===== config.mk =====
export PLATFORM = asap7
export DESIGN_NAME = ahb_burst_master
export DESIGN_NICKNAME = d
export VERILOG_FILES = /design/src/rtl/ahb_pkg.sv /design/src/rtl/ahb_burst_master.sv
export SDC_FILE = /design/constraint.sdc
export NUM_CORES = 1
export LEC_CHECK = 0
export ABC_CLOCK_PERIOD_IN_PS = 1440
export BUFFER_PORTS_ARGS = -buffer_cell BUFx2_ASAP7_75t_R
export CORE_MARGIN = 2.5
export CORE_UTILIZATION = 45
export CORNER = WC
export DETAILED_ROUTE_END_ITERATION = 7
export GPL_ROUTABILITY_DRIVEN = 0
export GPL_TIMING_DRIVEN = 0
export PLACE_DENSITY = 0.75
export SYNTH_ARGS = -nofsm -noshare
export SYNTH_HDL_FRONTEND = slang
export SYNTH_SLANG_ARGS = --single-unit

===== constraint.sdc =====
# times in ps, capacitances in fF
create_clock -name HCLK -period 1440 [get_ports HCLK]
set_input_delay 216 -clock HCLK [delete_from_list [all_inputs] [get_ports HCLK]]
set_output_delay 216 -clock HCLK [all_outputs]
set_load 3 [all_outputs]

===== src/rtl/ahb_pkg.sv =====
// Shared AHB definitions for the burst master: transfer types, fixed control
// encodings and the master FSM state type.
package ahb_pkg;

  typedef enum logic [1:0] {
    HTRANS_IDLE   = 2'b00,
    HTRANS_BUSY   = 2'b01,
    HTRANS_NONSEQ = 2'b10,
    HTRANS_SEQ    = 2'b11
  } htrans_t;

  localparam logic [2:0] HSIZE_WORD    = 3'b010;
  localparam logic [2:0] HBURST_SINGLE = 3'b000;
  localparam logic [2:0] HBURST_INCR   = 3'b001;

  typedef logic [2:0] ahb_master_state_t;

  localparam ahb_master_state_t ST_IDLE     = 3'd0;
  localparam ahb_master_state_t ST_NONSEQ   = 3'd1;
  localparam ahb_master_state_t ST_SEQ      = 3'd2;
  localparam ahb_master_state_t ST_BUSY     = 3'd3;
  localparam ahb_master_state_t ST_RD_DRAIN = 3'd4;

  function automatic logic [7:0] burst_bytes(input int unsigned beats);
    return 8'(beats << 2);
  endfunction

endpackage


===== src/rtl/ahb_burst_master.sv =====
// AHB burst master: turns a command/stream front end into NONSEQ/SEQ word
// transfers with BUSY insertion, 1 KB address wrap, read capture and abort.
module ahb_burst_master
  import ahb_pkg::*;
#(
  parameter int unsigned MAX_BEATS = 16,
  parameter int unsigned ADDR_W    = 32
) (
  input  logic                             HCLK,
  input  logic                             HRESETn,
  input  logic                             cmd_valid,
  output logic                             cmd_ready,
  input  logic [ADDR_W-1:0]                cmd_addr,
  input  logic                             cmd_write,
  input  logic [$clog2(MAX_BEATS+1)-1:0]   cmd_beats,
  input  logic                             wdata_valid,
  output logic                             wdata_ready,
  input  logic [31:0]                      wdata,
  output logic                             rdata_valid,
  output logic [31:0]                      rdata,
  output logic                             done,
  output logic                             err,
  output htrans_t                          HTRANS,
  output logic [ADDR_W-1:0]                HADDR,
  output logic                             HWRITE,
  output logic [2:0]                       HSIZE,
  output logic [2:0]                       HBURST,
  output logic [7:0]                       HLENGTH,
  output logic [31:0]                      HWDATA,
  input  logic                             HREADY,
  input  logic                             HRESP,
  input  logic [31:0]                      HRDATA
);

  localparam int unsigned BW = $clog2(MAX_BEATS + 1);
  localparam logic [BW-1:0] MAX_B = BW'(MAX_BEATS);
  localparam logic [BW-1:0] ONE_B = BW'(1);

  ahb_master_state_t r_state;
  htrans_t           r_htrans;
  logic [ADDR_W-1:0] r_haddr;
  logic              r_hwrite;
  logic [2:0]        r_hburst;
  logic [7:0]        r_hlength;
  logic [31:0]       r_hwdata;
  logic [BW-1:0]     r_remaining;
  logic              r_first;
  logic              r_rd_pend;
  logic              r_done;
  logic              r_err;

  logic              w_issue;
  logic              w_abort;
  logic              w_beat_done;
  logic              w_last;
  logic              w_cmd_ok;
  logic [ADDR_W-1:0] w_next_addr;

  always_comb begin
    w_issue     = (r_state == ST_NONSEQ) || (r_state == ST_SEQ);
    w_abort     = HRESP && (w_issue || r_rd_pend);
    w_beat_done = w_issue && HREADY && !HRESP;
    w_last      = (r_remaining == ONE_B);
    w_cmd_ok    = (cmd_addr[1:0] == 2'b00) && (cmd_beats != '0) && (cmd_beats <= MAX_B);
    // The burst wraps inside its 1 KB page rather than crossing it.
    w_next_addr = {r_haddr[ADDR_W-1:10], r_haddr[9:0] + 10'd4};
  end

  // wdata_ready flags the cycle in which wdata is loaded into HWDATA for the
  // next beat to be issued, so a stalled beat never consumes an extra word.
  always_comb begin
    wdata_ready = 1'b0;
    case (r_state)
      ST_IDLE:           wdata_ready = cmd_valid && w_cmd_ok && cmd_write && wdata_valid;
      ST_NONSEQ, ST_SEQ: wdata_ready = r_hwrite && w_beat_done && !w_last && wdata_valid;
      ST_BUSY:           wdata_ready = wdata_valid;
      default:           wdata_ready = 1'b0;
    endcase
  end

  always_ff @(posedge HCLK) begin
    if (!HRESETn) begin
      r_state     <= ST_IDLE;
      r_htrans    <= HTRANS_IDLE;
      r_haddr     <= '0;
      r_hwrite    <= 1'b0;
      r_hburst    <= HBURST_SINGLE;
      r_hlength   <= '0;
      r_hwdata    <= '0;
      r_remaining <= '0;
      r_first     <= 1'b0;
      r_rd_pend   <= 1'b0;
      r_done      <= 1'b0;
      r_err       <= 1'b0;
    end else begin
      r_done    <= 1'b0;
      r_err     <= 1'b0;
      r_rd_pend <= 1'b0;
      if (w_abort) begin
        r_state  <= ST_IDLE;
        r_htrans <= HTRANS_IDLE;
        r_err    <= 1'b1;
      end else begin
        case (r_state)
          ST_IDLE: begin
            if (cmd_valid) begin
              if (!w_cmd_ok) begin
                r_err <= 1'b1;
              end else begin
                r_haddr     <= cmd_addr;
                r_hwrite    <= cmd_write;
                r_hburst    <= (cmd_beats == ONE_B) ? HBURST_SINGLE : HBURST_INCR;
                r_hlength   <= burst_bytes(32'(cmd_beats));
                r_remaining <= cmd_beats;
                r_first     <= 1'b1;
                if (cmd_write && !wdata_valid) begin
                  r_state  <= ST_BUSY;
                  r_htrans <= HTRANS_BUSY;
                end else begin
                  r_state  <= ST_NONSEQ;
                  r_htrans <= HTRANS_NONSEQ;
                  if (cmd_write) r_hwdata <= wdata;
                end
              end
            end
          end

          ST_NONSEQ, ST_SEQ: begin
            if (HREADY) begin
              r_first <= 1'b0;
              if (!r_hwrite) r_rd_pend <= 1'b1;
              if (w_last) begin
                r_htrans <= HTRANS_IDLE;
                if (r_hwrite) begin
                  r_state <= ST_IDLE;
                  r_done  <= 1'b1;
                end else begin
                  r_state <= ST_RD_DRAIN;
                end
              end else begin
                r_remaining <= r_remaining - ONE_B;
                r_haddr     <= w_next_addr;
                if (!r_hwrite || wdata_valid) begin
                  r_state  <= ST_SEQ;
                  r_htrans <= HTRANS_SEQ;
                  if (r_hwrite) r_hwdata <= wdata;
                end else begin
                  r_state  <= ST_BUSY;
                  r_htrans <= HTRANS_BUSY;
                end
              end
            end
          end

          ST_BUSY: begin
            if (wdata_valid) begin
              r_hwdata <= wdata;
              if (r_first) begin
                r_state  <= ST_NONSEQ;
                r_htrans <= HTRANS_NONSEQ;
              end else begin
                r_state  <= ST_SEQ;
                r_htrans <= HTRANS_SEQ;
              end
            end
          end

          ST_RD_DRAIN: begin
            r_state <= ST_IDLE;
            r_done  <= 1'b1;
          end

          default: begin
            r_state  <= ST_IDLE;
            r_htrans <= HTRANS_IDLE;
          end
        endcase
      end
    end
  end

  assign cmd_ready   = (r_state == ST_IDLE);
  assign rdata_valid = r_rd_pend;
  assign rdata       = r_rd_pend ? HRDATA : '0;
  assign done        = r_done;
  assign err         = r_err;
  assign HTRANS      = r_htrans;
  assign HADDR       = r_haddr;
  assign HWRITE      = r_hwrite;
  assign HSIZE       = HSIZE_WORD;
  assign HBURST      = r_hburst;
  assign HLENGTH     = r_hlength;
  assign HWDATA      = r_hwdata;

endmodule


===== asap7_excerpts/config.mk =====
# Excerpt of asap7/config.mk
# The design's config.mk overrides what is set with ?=.
export DONT_USE_CELLS          = *x1p*_ASAP7* *xp*_ASAP7*
export DONT_USE_CELLS          += SDF* ICG*
export IO_PLACER_H             ?= M4
export IO_PLACER_V             ?= M5
export PLACE_DENSITY ?= 0.60
export MIN_ROUTING_LAYER       ?= M2
export MIN_CLK_ROUTING_LAYER   ?= M4
export MAX_ROUTING_LAYER       ?= M7

===== asap7_excerpts/tech.lef =====
# Excerpt of asap7/lef/asap7_tech_1x_201209.lef
LAYER M2
  TYPE ROUTING ;
  DIRECTION HORIZONTAL ;
  WIDTH 0.018 ;
  PITCH 0.045 0.036 ;
END M2
LAYER M3
  TYPE ROUTING ;
  DIRECTION VERTICAL ;
  PITCH 0.036 ;
  WIDTH 0.018 ;
END M3
LAYER M4
  TYPE ROUTING ;
  DIRECTION HORIZONTAL ;
  PITCH 0.048 ;
  WIDTH 0.024 ;
END M4
LAYER M5
  TYPE ROUTING ;
  DIRECTION VERTICAL ;
  PITCH 0.048 ;
  WIDTH 0.024 ;
END M5
LAYER M6
  TYPE ROUTING ;
  DIRECTION HORIZONTAL ;
  PITCH 0.064 ;
  WIDTH 0.032 ;
END M6
LAYER M7
  TYPE ROUTING ;
  DIRECTION VERTICAL ;
  PITCH 0.064 ;
  WIDTH 0.032 ;
  TYPE ROUTING ;
  DIRECTION VERTICAL ;
END M7
# Excerpt of asap7/lef/asap7sc7p5t_28_R_1x_220121a.lef
SITE asap7sc7p5t
  CLASS CORE ;
  SIZE 0.054 BY 0.270 ;
END asap7sc7p5t

===== asap7_excerpts/setRC.tcl =====
# Excerpt of asap7/setRC.tcl
# kohm/um and fF/um, for estimates until the routed wires are extracted.
set_layer_rc -layer M2 -resistance 4.62311E-02 -capacitance 1.84542E-01
set_layer_rc -layer M3 -resistance 3.63251E-02 -capacitance 1.53955E-01
set_layer_rc -layer M4 -resistance 2.03083E-02 -capacitance 1.89434E-01
set_layer_rc -layer M5 -resistance 1.93005E-02 -capacitance 1.71593E-01
set_layer_rc -layer M6 -resistance 1.18619E-02 -capacitance 1.76146E-01
set_layer_rc -layer M7 -resistance 1.25311E-02 -capacitance 1.47030E-01
set_wire_rc -signal -resistance 3.23151E-02 -capacitance 1.73323E-01
set_wire_rc -clock -resistance 5.13971E-02 -capacitance 1.44549E-01

===== asap7_excerpts/cells.lib =====
/* An excerpt, not the whole library; the values are those that the flow read. Cells: for some kinds
   of gate, the type with the most total area after synthesis of the first run. It also covers part
   of the worst setup path after synthesis of the first run. Some of that path's arcs have their
   delay table, with only the index points near the path's slews and loads. Where several tables fit
   an arc's edges, the slowest sets its delay; tables that set no delay on this path are left out.
   All files have the units and conditions of the first. Other cells, attributes and tables are
   omitted. */
/* asap7/lib/NLDM/asap7sc7p5t_INVBUF_RVT_SS_nldm_220122.lib.gz */
library (asap7sc7p5t_INVBUF_RVT_SS_nldm_211120) {
  delay_model : table_lookup;
  capacitive_load_unit (1,ff);
  leakage_power_unit : "1pW";
  time_unit : "1ps";
  voltage_unit : "1V";
  nom_temperature : 100;
  nom_voltage : 0.63;
  operating_conditions (PVT_0P63V_100C) {
    process : 1;
    temperature : 100;
    voltage : 0.63;
  }
  cell (BUFx2_ASAP7_75t_R) {
    area : 0.0729;
    leakage_power () {
      value : 1885.9;
    }
    pin (Y) {
      direction : output;
      function : "A";
      max_capacitance : 92.16;
    }
    pin (A) {
      direction : input;
      capacitance : 0.5065;
    }
  }
  cell (INVx1_ASAP7_75t_R) {
    area : 0.04374;
    leakage_power () {
      value : 707.158;
    }
    pin (Y) {
      direction : output;
      function : "!A";
      max_capacitance : 46.08;
    }
    pin (A) {
      direction : input;
      capacitance : 0.578766;
    }
  }
}
/* asap7/lib/NLDM/asap7sc7p5t_OA_RVT_SS_nldm_211120.lib.gz */
library (asap7sc7p5t_OA_RVT_SS_nldm_211120) {
  cell (OA211x2_ASAP7_75t_R) {
    area : 0.11664;
    leakage_power () {
      value : 2244.72;
    }
    pin (Y) {
      direction : output;
      function : "(A1 * B * C) + (A2 * B * C)";
      max_capacitance : 92.16;
    }
    pin (A1) {
      direction : input;
      capacitance : 0.452518;
    }
    pin (A2) {
      direction : input;
      capacitance : 0.481403;
    }
    pin (B) {
      direction : input;
      capacitance : 0.364942;
    }
    pin (C) {
      direction : input;
      capacitance : 0.375156;
    }
  }
}
/* asap7/lib/NLDM/asap7sc7p5t_SEQ_RVT_SS_nldm_220123.lib */
library (asap7sc7p5t_SEQ_RVT_SS_nldm_220123) {
  cell (DFFHQNx1_ASAP7_75t_R) {
    area : 0.2916;
    leakage_power () {
      value : 3148.24;
    }
    pin (QN) {
      direction : output;
      function : "IQN";
      max_capacitance : 46.08;
    }
    pin (CLK) {
      direction : input;
      capacitance : 0.446638;
    }
    pin (D) {
      direction : input;
      capacitance : 0.524726;
    }
    ff (IQN,IQNN) {
      clocked_on : "CLK";
      next_state : "!D";
    }
  }
}
/* asap7/lib/NLDM/asap7sc7p5t_SIMPLE_RVT_SS_nldm_211120.lib.gz */
library (asap7sc7p5t_SIMPLE_RVT_SS_nldm_211120) {
  lu_table_template (delay_template_7x7_x1) {
    variable_1 : input_net_transition;
    variable_2 : total_output_net_capacitance;
  }
  cell (AND2x2_ASAP7_75t_R) {
    area : 0.08748;
    leakage_power () {
      value : 2258.46;
    }
    pin (Y) {
      direction : output;
      function : "(A * B)";
      max_capacitance : 92.16;
    }
    pin (A) {
      direction : input;
      capacitance : 0.447496;
    }
    pin (B) {
      direction : input;
      capacitance : 0.490388;
    }
  }
  cell (AND3x1_ASAP7_75t_R) {
    area : 0.08748;
    pin (Y) {
      direction : output;
      function : "(A * B * C)";
      max_capacitance : 46.08;
      timing () {
        related_pin : "C";
        timing_sense : positive_unate;
        timing_type : combinational;
        cell_rise (delay_template_7x7_x1) {
          index_1 ("10, 20, 40");
          index_2 ("2.88, 5.76, 11.52");
          values ( \
            "51.5243, 70.4893, 107.495", \
            "53.571, 72.5493, 109.565", \
            "57.3482, 76.3289, 113.352" \
          );
        }
      }
    }
    pin (A) {
      direction : input;
      capacitance : 0.548668;
    }
    pin (B) {
      direction : input;
      capacitance : 0.511133;
    }
    pin (C) {
      direction : input;
      capacitance : 0.510343;
    }
  }
  cell (NAND3x1_ASAP7_75t_R) {
    area : 0.16038;
    pin (Y) {
      direction : output;
      function : "(!A) + (!B) + (!C)";
      max_capacitance : 46.08;
      timing () {
        related_pin : "C";
        timing_sense : negative_unate;
        timing_type : combinational;
        cell_rise (delay_template_7x7_x1) {
          index_1 ("20, 40");
          index_2 ("0.72, 1.44");
          values ( \
            "25.7117, 30.7018", \
            "33.1053, 38.0944" \
          );
        }
      }
    }
    pin (A) {
      direction : input;
      capacitance : 1.2053;
    }
    pin (B) {
      direction : input;
      capacitance : 1.17111;
    }
    pin (C) {
      direction : input;
      capacitance : 1.11928;
    }
  }
  cell (OR4x1_ASAP7_75t_R) {
    area : 0.10206;
    pin (Y) {
      direction : output;
      function : "(A) + (B) + (C) + (D)";
      max_capacitance : 46.08;
      timing () {
        related_pin : "D";
        timing_sense : positive_unate;
        timing_type : combinational;
        cell_fall (delay_template_7x7_x1) {
          index_1 ("5, 10, 20");
          index_2 ("0.72, 1.44");
          values ( \
            "56.8821, 63.1783", \
            "57.9101, 64.2198", \
            "59.705, 66.0229" \
          );
        }
      }
    }
    pin (A) {
      direction : input;
      capacitance : 0.553988;
    }
    pin (B) {
      direction : input;
      capacitance : 0.50988;
    }
    pin (C) {
      direction : input;
      capacitance : 0.505853;
    }
    pin (D) {
      direction : input;
      capacitance : 0.524946;
    }
  }
  cell (OR5x1_ASAP7_75t_R) {
    area : 0.11664;
    pin (Y) {
      direction : output;
      function : "(A) + (B) + (C) + (D) + (E)";
      max_capacitance : 46.08;
      timing () {
        related_pin : "D";
        timing_sense : positive_unate;
        timing_type : combinational;
        cell_fall (delay_template_7x7_x1) {
          index_1 ("20, 40, 80");
          index_2 ("0.72, 1.44, 2.88");
          values ( \
            "72.6214, 79.7066, 90.896", \
            "75.9131, 82.9926, 94.1743", \
            "81.584, 88.6694, 99.8168" \
          );
        }
      }
    }
    pin (A) {
      direction : input;
      capacitance : 0.483058;
    }
    pin (B) {
      direction : input;
      capacitance : 0.434739;
    }
    pin (C) {
      direction : input;
      capacitance : 0.433194;
    }
    pin (D) {
      direction : input;
      capacitance : 0.434474;
    }
    pin (E) {
      direction : input;
      capacitance : 0.47167;
    }
  }
  cell (XNOR2x2_ASAP7_75t_R) {
    area : 0.16038;
    pin (Y) {
      direction : output;
      function : "(A * B) + (!A * !B)";
      max_capacitance : 92.16;
      timing () {
        related_pin : "B";
        timing_sense : positive_unate;
        timing_type : combinational;
        when : "A";
        cell_fall (delay_template_7x7_x1) {
          index_1 ("10, 20, 40, 80");
          index_2 ("1.44, 2.88, 5.76");
          values ( \
            "41.0996, 46.6549, 55.6724", \
            "43.4133, 48.9818, 57.9701", \
            "48.033, 53.5825, 62.5335", \
            "56.0522, 61.7582, 70.9119" \
          );
        }
      }
    }
    pin (A) {
      direction : input;
      capacitance : 0.902191;
    }
    pin (B) {
      direction : input;
      capacitance : 0.858791;
    }
  }
}

# The excerpt's cells in the synthesized netlist of the first run
[synth_cell_usage]
columns = ["cell", "count", "area_um2"]
rows = [
  ["DFFHQNx1", 85, 24.786],
  ["OA211x2", 66, 7.698],
  ["BUFx2", 84, 6.124],
  ["AND2x2", 48, 4.199],
  ["INVx1", 91, 3.980],
  ["OR4x1", 37, 3.776],
  ["AND3x1", 15, 1.312],
  ["OR5x1", 4, 0.467],
  ["NAND3x1", 2, 0.321],
  ["XNOR2x2", 2, 0.321],
  ["types not in the excerpt (30)", 173, 19.523],
  ["total", 607, 72.506],
]

# Slew, load and delay along the worst setup path after synthesis of the first run
# No wires, ideal clock.
[synth_launch]
path_type = "input-to-output"
input_arrival_ps = 216.0
[synth_arcs]
columns = ["cell", "arc", "edge_in_out", "input_transition_ps", "fanout", "output_load_fF", "arc_delay_ps"]
rows = [
  ["OR4x1", "D to Y", "fall to fall", 0.0, 1, 0.77, 56.3],
  ["XNOR2x2", "B to Y", "fall to fall", 23.0, 4, 2.25, 47.2],
  ["OR5x1", "D to Y", "fall to fall", 23.0, 1, 1.07, 76.5],
  ["NAND3x1", "C to Y", "fall to rise", 30.0, 1, 0.51, 28.0],
  ["AND3x1", "C to Y", "rise to rise", 29.3, 1, 3.00, 56.1],
]
[synth_path_end]
t_arrival_ps = 480.2
required_ps = 1224.0
setup_slack_ps = 743.8

==> results of run 1 <==
-- synthesized netlist by cell type, drive strengths merged --
master,number
AO33,1
DFFHQN,85
OAI21,2
AOI221,3
AO221,3
NOR2,10
OA211,66
OA31,2
TIEHI,1
NOR3,1
OR2,3
INV,92
OR3,17
AO21,43
AND4,4
TIELO,1
AOI21,4
AOI22,1
XNOR2,2
BUF,126
AO32,8
OA21,9
NAND3,2
AND2,49
AND5,3
OR4,37
AOI211,2
AO31,1
NAND2,6
AND3,16
OR5,4
XOR2,1
AO22,2
-- per-stage QoR --
step	utilization, %	total power [mW]	hold slack, ps
finish	59.6	0.223	87.4
global route	59.6	0.230	92.0
CTS	59.6	0.224	88.2
detailed placement	58.1	0.183	87.5
global placement	58.1	0.181	87.9
floorplan	-	0.159	85.7
-- per-layer routing --
layer	track usage, %	up-vias	routed length [µm]
M1	-	2451	-
M2	16.5	3157	761
M3	14.6	482	916
M4	4.71	152	309
M5	5.40	2	230
M6	0	2	0
M7	0.179	-	5
-- report_power, final --
| group | internal, mW | switching [mW] |
|---|---|---|
| registers | 0.0709 | 0.00383 |
| clock network | 0.0229 | 0.0195 |
| logic | 0.0527 | 0.0514 |
-- layout make-up --
class,instances,area (µm²),share of cell area (%)
sequential,85,24.8,26.5
clock inverter,2,0.204,0.218
timing repair buffer,216,15.7,16.8
tie,8,0.350,0.374
inverter,92,4.04,4.32
multi-input combinational,302,31.6,33.8
buffer,126,12.0,12.8
clock buffer,14,2.10,2.25
tap,92,2.68,2.87
-- worst max-delay path, delay by kind of cell (launching register included) --
kind                   cells  cell delay [ps]
AND/OR/NAND/NOR            4              205
buffers and inverters      4              186
XOR/XNOR                   1               51
flip-flops                 1               97
-- flip-flops by register name, indices dropped and copies added, names as in the netlist, 2 cells and up --
register and flops:
HADDR 32, HWDATA 32, HLENGTH 5, r_remaining 5, r_state 3, HTRANS 2
-- layout by cell type, fill, tap and decap left out, types with 2 or more instances in the layout --
cell type / instances
BUFx2: 301
INVx1: 91
DFFHQNx1: 85
OA211x2: 66
AND2x2: 48
AO21x1: 43
OR4x1: 37
BUFx6f: 35
OR3x1: 17
AND3x1: 15
NOR2x1: 10
OA21x2: 9
BUFx4: 9
AO32x1: 8
TIELOx1: 7
BUFx3: 6
NAND2x1: 5
OR5x1: 4
AOI21x1: 4
AND4x1: 4
OR2x2: 3
AND5x1: 3
AOI221x1: 3
AO221x1: 3
NAND3x1: 2
XNOR2x2: 2
OAI21x1: 2
OA31x2: 2
AOI211x1: 2
AO22x1: 2
BUFx4f: 2
BUFx24: 2
INVx5: 2
-- cells by family after synthesis --
logic type / after synthesis / share of synthesized area [%]
buf+inv: 218 / 22.1
other cells: 2 / 0.121
xor+xnor: 3 / 0.684
flops: 85 / 34.2
simple gates: 152 / 19.9
compound gates: 147 / 22.9
-- worst paths after layout --
path / end / slack (ps) / cells past startpoint
worst max register to register: HADDR[11]$_SDFFE_PN0P_ / 885 / 8
worst min register to register: HADDR[1]$_SDFFE_PN0P_ / 87 / 2
worst max-delay path: wdata_ready / 585 / 9
worst min-delay path: HADDR[1]$_SDFFE_PN0P_ / 87 / 2
==> out/results.tsv, run 1 <==
stage	metric	value	unit
die	rows	46	
sta	relSlewSlack	30.4	%
logic_synthesis	synthTopCellsByArea	DFFHQNx1 34%, OA211x2 11%, BUFx2 8.4%	
clocking	clkSinkCount	85	
sta	finalCriticalPeriod	855	ps
power_and_ir_drop	ir_drop	0.700	mV
worst_setup_path	cp_slowest_cell	DFFHQNx1	
worst_setup_path	critical_path.most_common_cell	BUFx2	
die	coreArea	157	µm²
clocking	cts_tree	done	
clocking	insertion_delay	95	ps
logic_synthesis	synth_top_cell_area_share	34.2	%
worst_setup_path	cp_slowest_stage_delay	97	ps
clocking	cts_made_buffers	9	
drt	drc	0	
logic_synthesis	synthCells	607	
clocking	htreeDepth	3	
sta	hold_violations	0	
layout	n_fill_cell	901	
layout	antennaDiodeCount	0	
die	ioPinCount	226	
clocking	clk_path_buf_depth	2	
sta	max_freq	1170	MHz
place	post_dp_cell_area	91.2	µm²
drt	vias	6246	
drt	wire_per_inst	2.37	µm
clocking	cts_root_buf	BUFx4	
power_and_ir_drop	p_leak	1500	nW
sta	final_max_slew_viol_count	0	
sta	final.setup.tns	0	ps
power_and_ir_drop	p_per_area	2380	nW/µm²
place	dp.cells	921	
die	dieArea	313	µm²
clocking	clk_pin_slew	39	ps
layout	finalInstanceArea	93.5	µm²
grt	grt_start_max_net_pins	15	
logic_synthesis	avgSynthCellArea	0.119	µm²
worst_setup_path	cp_data_required_time	1224	ps
flow_run	cap_violations	0	
outcome	run_status	completed	
place	dpl_worst_slack	669	ps
layout	drive_above_1_share	58.5	%
sta	post-route-period-util	59.4	%
sta	skew	6.48	ps
place	dp_hpwl	1.85	mm
logic_synthesis	synth_seq_cells	85	
clocking	cts_resized	0	
layout	instances_no_fill	937	
sta	worstMarginPinSlew	223	ps
worst_setup_path	arrival	639	ps
drt	dr.first_iter.drc_count	120	
worst_hold_path	min_from	HADDR[1]$_SDFFE_PN0P_	
logic_synthesis	synth.cell_area	72.5	µm²
grt	grt_pass1_wl	3.33	mm
place	port_buffers	216	
worst_setup_path	crit_fanout	10	
drt	wl	2.22	mm
clocking	post-cts-setup-buffers	0	
logic_synthesis	synth_top_cell_by_area	DFFHQNx1	
sta	fin_ws	585	ps
worst_setup_path	crit_start	r_state[0]$_SDFFE_PP0P_	
drt	firstDrtPassIters	4	
worst_setup_path	end_kind	output port	
grt	overflow	0	
sta	rsz0062_at_grt	no	
die	die_h	17.7	µm
logic_synthesis	yosysUniqueCellTypes	40	
logic_synthesis	ys_seq_area_share	34.2	%
grt	grt_pass1_vias	5956	
grt	grtUsageTotal	8.34	%
layout	nets	948	
die	die_x	17.7	µm
worst_setup_path	cp-start-kind	flip-flop	
drt	final_antenna_net_count	0	
die	start_util	46.2	%
layout	syn_to_final_growth	29.0	%
worst_setup_path	path_cells	BUFx12f > XOR2x1 > AND2x4 > BUFx2 > BUFx2 > OR5x1 > NAND3x1 > AND3x1 > BUFx2	
worst_hold_path	min_path_type	flip-flop to flip-flop	
worst_setup_path	critPathKind	flip-flop to output port	
clocking	ctsHoldBuffers	0	
worst_setup_path	rr_startpoint	r_state[0]$_SDFFE_PP0P_	
sta	finalSetupViolCount	0	
drt	viasPerCell	6.67	
logic_synthesis	yosys_warnings	1	
No activity file was read; power rests on OpenSTA's default activity.
==> run 2, diff against run 1 <==
- ABC_CLOCK_PERIOD_IN_PS: 1440 -> 690
- PLACE_DENSITY: 0.75 -> 0.78
- clock period: 1440 -> 690 ps (I/O delays scaled with it)
==> out/results.tsv, run 2 (synthesis results as in run 1) <==
stage	metric	value	unit	change
worst_setup_path	critPathKind	flip-flop to output port		
power_and_ir_drop	switching_power	0.150	mW	+100%
sta	finalSetupViolCount	0		unchanged
power_and_ir_drop	combPwrFrac	49.1	%	+1.8 points
worst_setup_path	cp_data_required_time	587	ps	-637 ps
sta	hold_violations	0		unchanged
worst_setup_path	r2r_slack	98	ps	-787 ps
die	dieArea	313	µm²	unchanged
worst_setup_path	crit_fanout	10		unchanged
sta	post-route-period-util	95.8	%	
drt	wl_m2	704	µm	-7.5%
worst_setup_path	ff2ff_path_depth	8		unchanged
clocking	htreeDepth	3		unchanged
place	port_buffers	216		unchanged
drt	dr.first_iter.drc_count	130		+8.3%
sta	final.setup.tns	0	ps	unchanged
clocking	cts_made_buffers	9		unchanged
power_and_ir_drop	p_sw_share	34.1	%	+0.50 points
worst_hold_path	min_from	HREADY		
worst_setup_path	arrival	558	ps	-81 ps
drt	vias	6182		-1.0%
worst_setup_path	crit_start	r_state[0]$_SDFFE_PP0P_		
clocking	clk_pin_slew	37	ps	-2 ps
die	die_h	17.7	µm	unchanged
worst_setup_path	cp_slowest_cell	DFFHQNx1		
die	die_x	17.7	µm	unchanged
die	start_util	46.2	%	unchanged
clocking	cts_root_buf	BUFx4		
sta	fin_ws	29.0	ps	-556 ps
worst_setup_path	rr_startpoint	r_state[0]$_SDFFE_PP0P_		
power_and_ir_drop	power_frac_seq	35.5	%	+1.9 points
worst_setup_path	cp_num_buf_inv	3		-1
drt	final_antenna_net_count	0		unchanged
worst_setup_path	cp_slowest_stage_delay	94	ps	-2 ps
layout	layout_common_cells	297 x BUFx2, 91 x INVx1, 85 x DFFHQNx1, 66 x OA211x2, 48 x AND2x2		
drt	wl_m3	875	µm	-4.5%
layout	regArea	24.8	µm²	unchanged
die	coreArea	157	µm²	unchanged
grt	grt_start_max_net_pins	24		+9
worst_hold_path	min_path_type	input port to flip-flop		
layout	multiInputGateArea	31.6	µm²	unchanged
drt	drc	0		unchanged
clocking	insertion_delay	95	ps	about the same
worst_setup_path	path_depth	8		-1
outcome	run_status	completed		
grt	grtUsageTotal	8.00	%	-0.34 points
place	dp_hpwl	1.77	mm	-4.3%
place	dpl_worst_slack	75.4	ps	-594 ps
grt	grt_pass1_vias	5759		-3.3%
sta	rsz0062_at_grt	no		
worst_setup_path	critPathTopFamily	simple AND/OR/NAND/NOR gates		
power_and_ir_drop	p_per_area	4750	nW/µm²	+100%
clocking	cts_tree	done		
layout	layout_commonest_cell	BUFx2		
drt	viasPerCell	6.63		-0.60%
grt	grt_pass1_wl	3.16	mm	-5.3%
drt	wire_per_inst	2.28	µm	-3.8%
layout	syn_to_final_growth	27.8	%	
sta	skew	6.79	ps	+0.309 ps
clocking	ctsHoldBuffers	0		unchanged
drt	m4_length	274	µm	-11%
worst_hold_path	hold_depth	2		unchanged
layout	drive_above_1_share	58.3	%	-0.20 points
drt	wl	2.13	mm	-4.2%
grt	overflow	0		unchanged
worst_setup_path	cp-start-kind	flip-flop		
sta	max_freq	1510	MHz	
clocking	post-cts-setup-buffers	0		unchanged
sta	final_max_slew_viol_count	0		unchanged
power_and_ir_drop	intPower	0.289	mW	+97%
die	ioPinCount	226		unchanged
power_and_ir_drop	p_leak	1480	nW	-1.3%
power_and_ir_drop	ir_drop	1.34	mV	+92%
worst_setup_path	path_cells	BUFx12f > XOR2x1 > NAND2x1 > BUFx3 > OR5x1 > NAND3x1 > AND3x1 > BUFx2		
clocking	clk_path_buf_depth	2		unchanged
sta	finalCriticalPeriod	661	ps	
layout	antennaDiodeCount	0		unchanged
sta	relSlewSlack	27.3	%	-3.1 points
sta	worstMarginPinSlew	232	ps	+9.83 ps
clocking	clkSinkCount	85		unchanged
worst_setup_path	end_kind	output port		
drt	firstDrtPassIters	4		unchanged
power_and_ir_drop	p_clk_share	15.4	%	-3.7 points
flow_run	cap_violations	0		unchanged
layout	nets	946		-0.21%
sta	timing.hold.ws	34.5	ps	-52.9 ps
die	rows	46		unchanged
layout	n_fill_cell	891		-1.1%
-- run 2: cell count changes in the layout (fill, tap and decap cells not counted), sizes merged --
cell,delta
BUF,-2
INV,-2
-- run 2: final cells by class --
cell class,count,area share [%]
multi-input combinational,302,34.1
sequential,85,26.8
tap,92,2.90
inverter,92,4.36
buffer,124,12.8
timing repair buffer,216,17.0
tie,8,0.378
clock buffer,14,1.72
-- run 2: worst reg2reg max path, stage delays in order (launching register included) --
cell and delay, ps:
DFFHQNx1 94, BUFx12f 37, XOR2x1 57, AND2x4 69, AOI221x1 119, NAND2x2 81
BUFx6f 49, OA211x2 45, BUFx6f 24
-- run 2: per-stage QoR --
stage / instance area, µm² / utilization (%) / power [mW] / instances
floorplan: 72.8 / - / 0.330 / 613
global placement: 91.2 / 58.1 / 0.378 / 921
detailed placement: 91.2 / 58.1 / 0.379 / 921
CTS: 92.6 / 59.0 / 0.443 / 933
global route: 92.7 / 59.0 / 0.456 / 933
finish: 92.7 / 59.0 / 0.440 / 933
-- run 2: path summary, 6_finish.rpt --
kind | endpoint
max reg2reg | HADDR[14]$_SDFFE_PN0P_
min reg2reg | HADDR[1]$_SDFFE_PN0P_
max | wdata_ready
min | rdata_valid$_SDFF_PP0_
-- run 2: per-layer routing --
layer	vias to the layer above	part of all wire, %	global-route usage, %
M6	0	0	0
M4	160	13	4.66
M2	3119	33	15.1
M1	2445	-	-
M3	456	41	13.8
M5	2	13	6.26
M7	-	0	0
-- run 2: what timing repair did --
action | in CTS | in global routing
setup endpoints to repair | 1 | 1
pin swaps | 0 | 0
gates cloned | 0 | 0
resized for setup | 0 | 1
-- run 2: power groups by stage --
| stage | combinational [mW] | clock (mW) | sequential, mW |
|---|---|---|---|
| 4_1_cts | 0.217 | 0.0690 | 0.156 |
| 3_5_place_dp | 0.218 | 0 | 0.161 |
| 3_3_place_gp | 0.217 | 0 | 0.161 |
| 2_1_floorplan | 0.170 | 0 | 0.160 |
| 5_1_grt | 0.226 | 0.0722 | 0.157 |
| 6_report | 0.216 | 0.0678 | 0.156 |
==> run 3, diff against run 2 <==
- CORE_UTILIZATION: 45 -> 46
- PLACE_DENSITY: 0.78 -> 0.79
==> out/results.tsv, run 3 (synthesis results as in run 1) <==
stage	metric	value	unit	change
worst_hold_path	min_to	rdata_valid$_SDFF_PP0_		
drt	wl	2.21	mm	+3.8%
worst_setup_path	arrival	559	ps	about the same
grt	grtUsageTotal	8.41	%	+0.41 points
grt	overflow	0		unchanged
grt	grt_start_max_net_pins	24		unchanged
place	dp_hpwl	1.85	mm	+4.3%
worst_setup_path	cp_slowest_stage_delay	98	ps	+3 ps
worst_setup_path	r2r_slack	94	ps	-4 ps
clocking	cts_root_buf	BUFx4		
grt	grt_pass1_wl	3.27	mm	+3.5%
place	port_buffers	216		unchanged
clocking	ctsHoldBuffers	0		unchanged
worst_setup_path	r2r_end	HADDR[11]$_SDFFE_PN0P_		
grt	grt_pass1_vias	6040		+4.9%
layout	drive_above_1_share	58.4	%	+0.099 points
die	ioPinCount	226		unchanged
clocking	cts_resized	0		unchanged
layout	finalInstanceArea	92.5	µm²	-0.20%
layout	antennaDiodeCount	0		unchanged
layout	syn_to_final_growth	27.5	%	
die	rows	45		-2.2%
worst_setup_path	cp_data_required_time	587	ps	about the same
worst_setup_path	end_kind	output port		
power_and_ir_drop	p_per_area	4710	nW/µm²	-0.92%
worst_setup_path	cp_slowest_cell	DFFHQNx1		
die	dieArea	308	µm²	-1.6%
worst_setup_path	cp-start-kind	flip-flop		
worst_setup_path	cp_num_buf_inv	3		unchanged
power_and_ir_drop	p_sw_share	35.4	%	+1.3 points
power_and_ir_drop	combPwrFrac	50.3	%	+1.2 points
worst_setup_path	rr_startpoint	r_state[0]$_SDFFE_PP0P_		
clocking	insertion_delay	95	ps	about the same
power_and_ir_drop	ir_drop	1.34	mV	about the same
sta	worstMarginPinSlew	226	ps	-6.54 ps
drt	drc	0		unchanged
sta	finalSetupViolCount	0		unchanged
drt	firstDrtPassIters	4		unchanged
clocking	post-cts-setup-buffers	0		unchanged
worst_setup_path	critPathTopFamily	simple AND/OR/NAND/NOR gates		
place	post_dp_cell_area	91.1	µm²	about the same
worst_hold_path	min_from	HREADY		
clocking	clk_path_buf_depth	2		unchanged
layout	layout_commonest_cell	BUFx2		
sta	hold_violations	0		unchanged
power_and_ir_drop	p_clk_share	13.9	%	-1.5 points
sta	relSlewSlack	29.4	%	+2.0 points
die	die_x	17.6	µm	-0.79%
sta	finalCriticalPeriod	662	ps	+1.45 ps
power_and_ir_drop	power_frac_seq	35.9	%	+0.4 points
clocking	htreeDepth	3		unchanged
drt	final_antenna_net_count	0		unchanged
drt	dr.first_iter.drc_count	187		+44%
drt	wire_per_inst	2.37	µm	+3.8%
sta	timing.hold.ws	34.0	ps	-0.535 ps
outcome	run_status	completed		
clocking	clkSinkCount	85		unchanged
sta	final_max_slew_viol_count	0		unchanged
sta	max_freq	1510	MHz	-0.22%
power_and_ir_drop	switching_power	0.154	mW	+2.7%
layout	nets	948		+0.21%
drt	viasPerCell	6.77		+2.2%
worst_setup_path	ff2ff_path_depth	9		+1
die	start_util	47.8	%	+1.6 points
sta	final.setup.tns	0	ps	unchanged
flow_run	cap_violations	0		unchanged
place	dp.cells	919		-0.22%
layout	post-route-util	61.0	%	+2.0 points
die	die_h	17.6	µm	-0.79%
worst_setup_path	critPathKind	flip-flop to output port		
clocking	cts_tree	done		
sta	skew	6.27	ps	-0.523 ps
worst_hold_path	hold_depth	2		unchanged
die	coreArea	152	µm²	-3.4%
power_and_ir_drop	p_leak	1480	nW	-0.14%
clocking	cts_made_buffers	9		unchanged
clocking	clk_pin_slew	38	ps	about the same
power_and_ir_drop	intPower	0.280	mW	-3.1%
sta	rsz0062_at_grt	no		
worst_hold_path	min_path_type	input port to flip-flop		
layout	instances_no_fill	933		unchanged
worst_setup_path	crit_fanout	23		+13
layout	layout_common_cells	300 x BUFx2, 91 x INVx1, 85 x DFFHQNx1, 66 x OA211x2, 48 x AND2x2		
sta	post-route-period-util	96.0	%	+0.21 points
drt	vias	6317		+2.2%
worst_setup_path	path_cells	BUFx12f > XOR2x1 > BUFx3 > AND2x4 > OR5x1 > NAND3x1 > AND3x1 > BUFx2		
==> run 3: cell count changes in the layout (fill, tap and decap cells not counted), sizes merged <==
cell / previous run / this run
INV: 92 / 96
BUF: 354 / 352
==> run 3: how the worst max path moves through the flow <==
stage | from | endpoint | cells past startpoint
after floorplan | r_state[0]$_SDFFE_PP0P_ | wdata_ready | 8
final | r_state[0]$_SDFFE_PP0P_ | wdata_ready | 8
after CTS | r_state[0]$_SDFFE_PP0P_ | wdata_ready | 8
after global routing | r_state[0]$_SDFFE_PP0P_ | wdata_ready | 8
after detailed placement | r_state[0]$_SDFFE_PP0P_ | wdata_ready | 9
after global placement | r_state[0]$_SDFFE_PP0P_ | wdata_ready | 9
==> run 3: routing by layer <==
metal  up-vias  wire (µm)  track usage [%]
M1        2450          -                -
M2        3191        699             15.7
M3         513        937             15.6
M4         155        340             5.11
M5           6        231             5.04
M6           2          0                0
M7           -          0                0
==> run 3: power groups by stage <==
stage | logic [mW] | clock network, mW | registers (mW)
finish | 0.219 | 0.0603 | 0.156
global route | 0.228 | 0.0652 | 0.157
CTS | 0.218 | 0.0611 | 0.156
detailed placement | 0.218 | 0 | 0.161
global placement | 0.216 | 0 | 0.161
floorplan | 0.170 | 0 | 0.160
==> run 3: area by class of cell <==
type                       count  area, µm²
fill                         811       59.1
multi-input combinational    302       31.6
sequential                    85       24.8
timing repair buffer         218       15.9
buffer                       124       11.9
inverter                      92       4.04
tap                           90       2.62
clock buffer                  10      0.991
tie                            8      0.350
clock inverter                 4      0.321
==> run 3: per-stage QoR <==
| stage | setup slack [ps] | total power [mW] |
|---|---|---|
| global route | 10.3 | 0.450 |
| detailed placement | 67.6 | 0.379 |
| floorplan | 128 | 0.330 |
| CTS | 11.9 | 0.435 |
| finish | 27.5 | 0.435 |
| global placement | 66.9 | 0.377 |
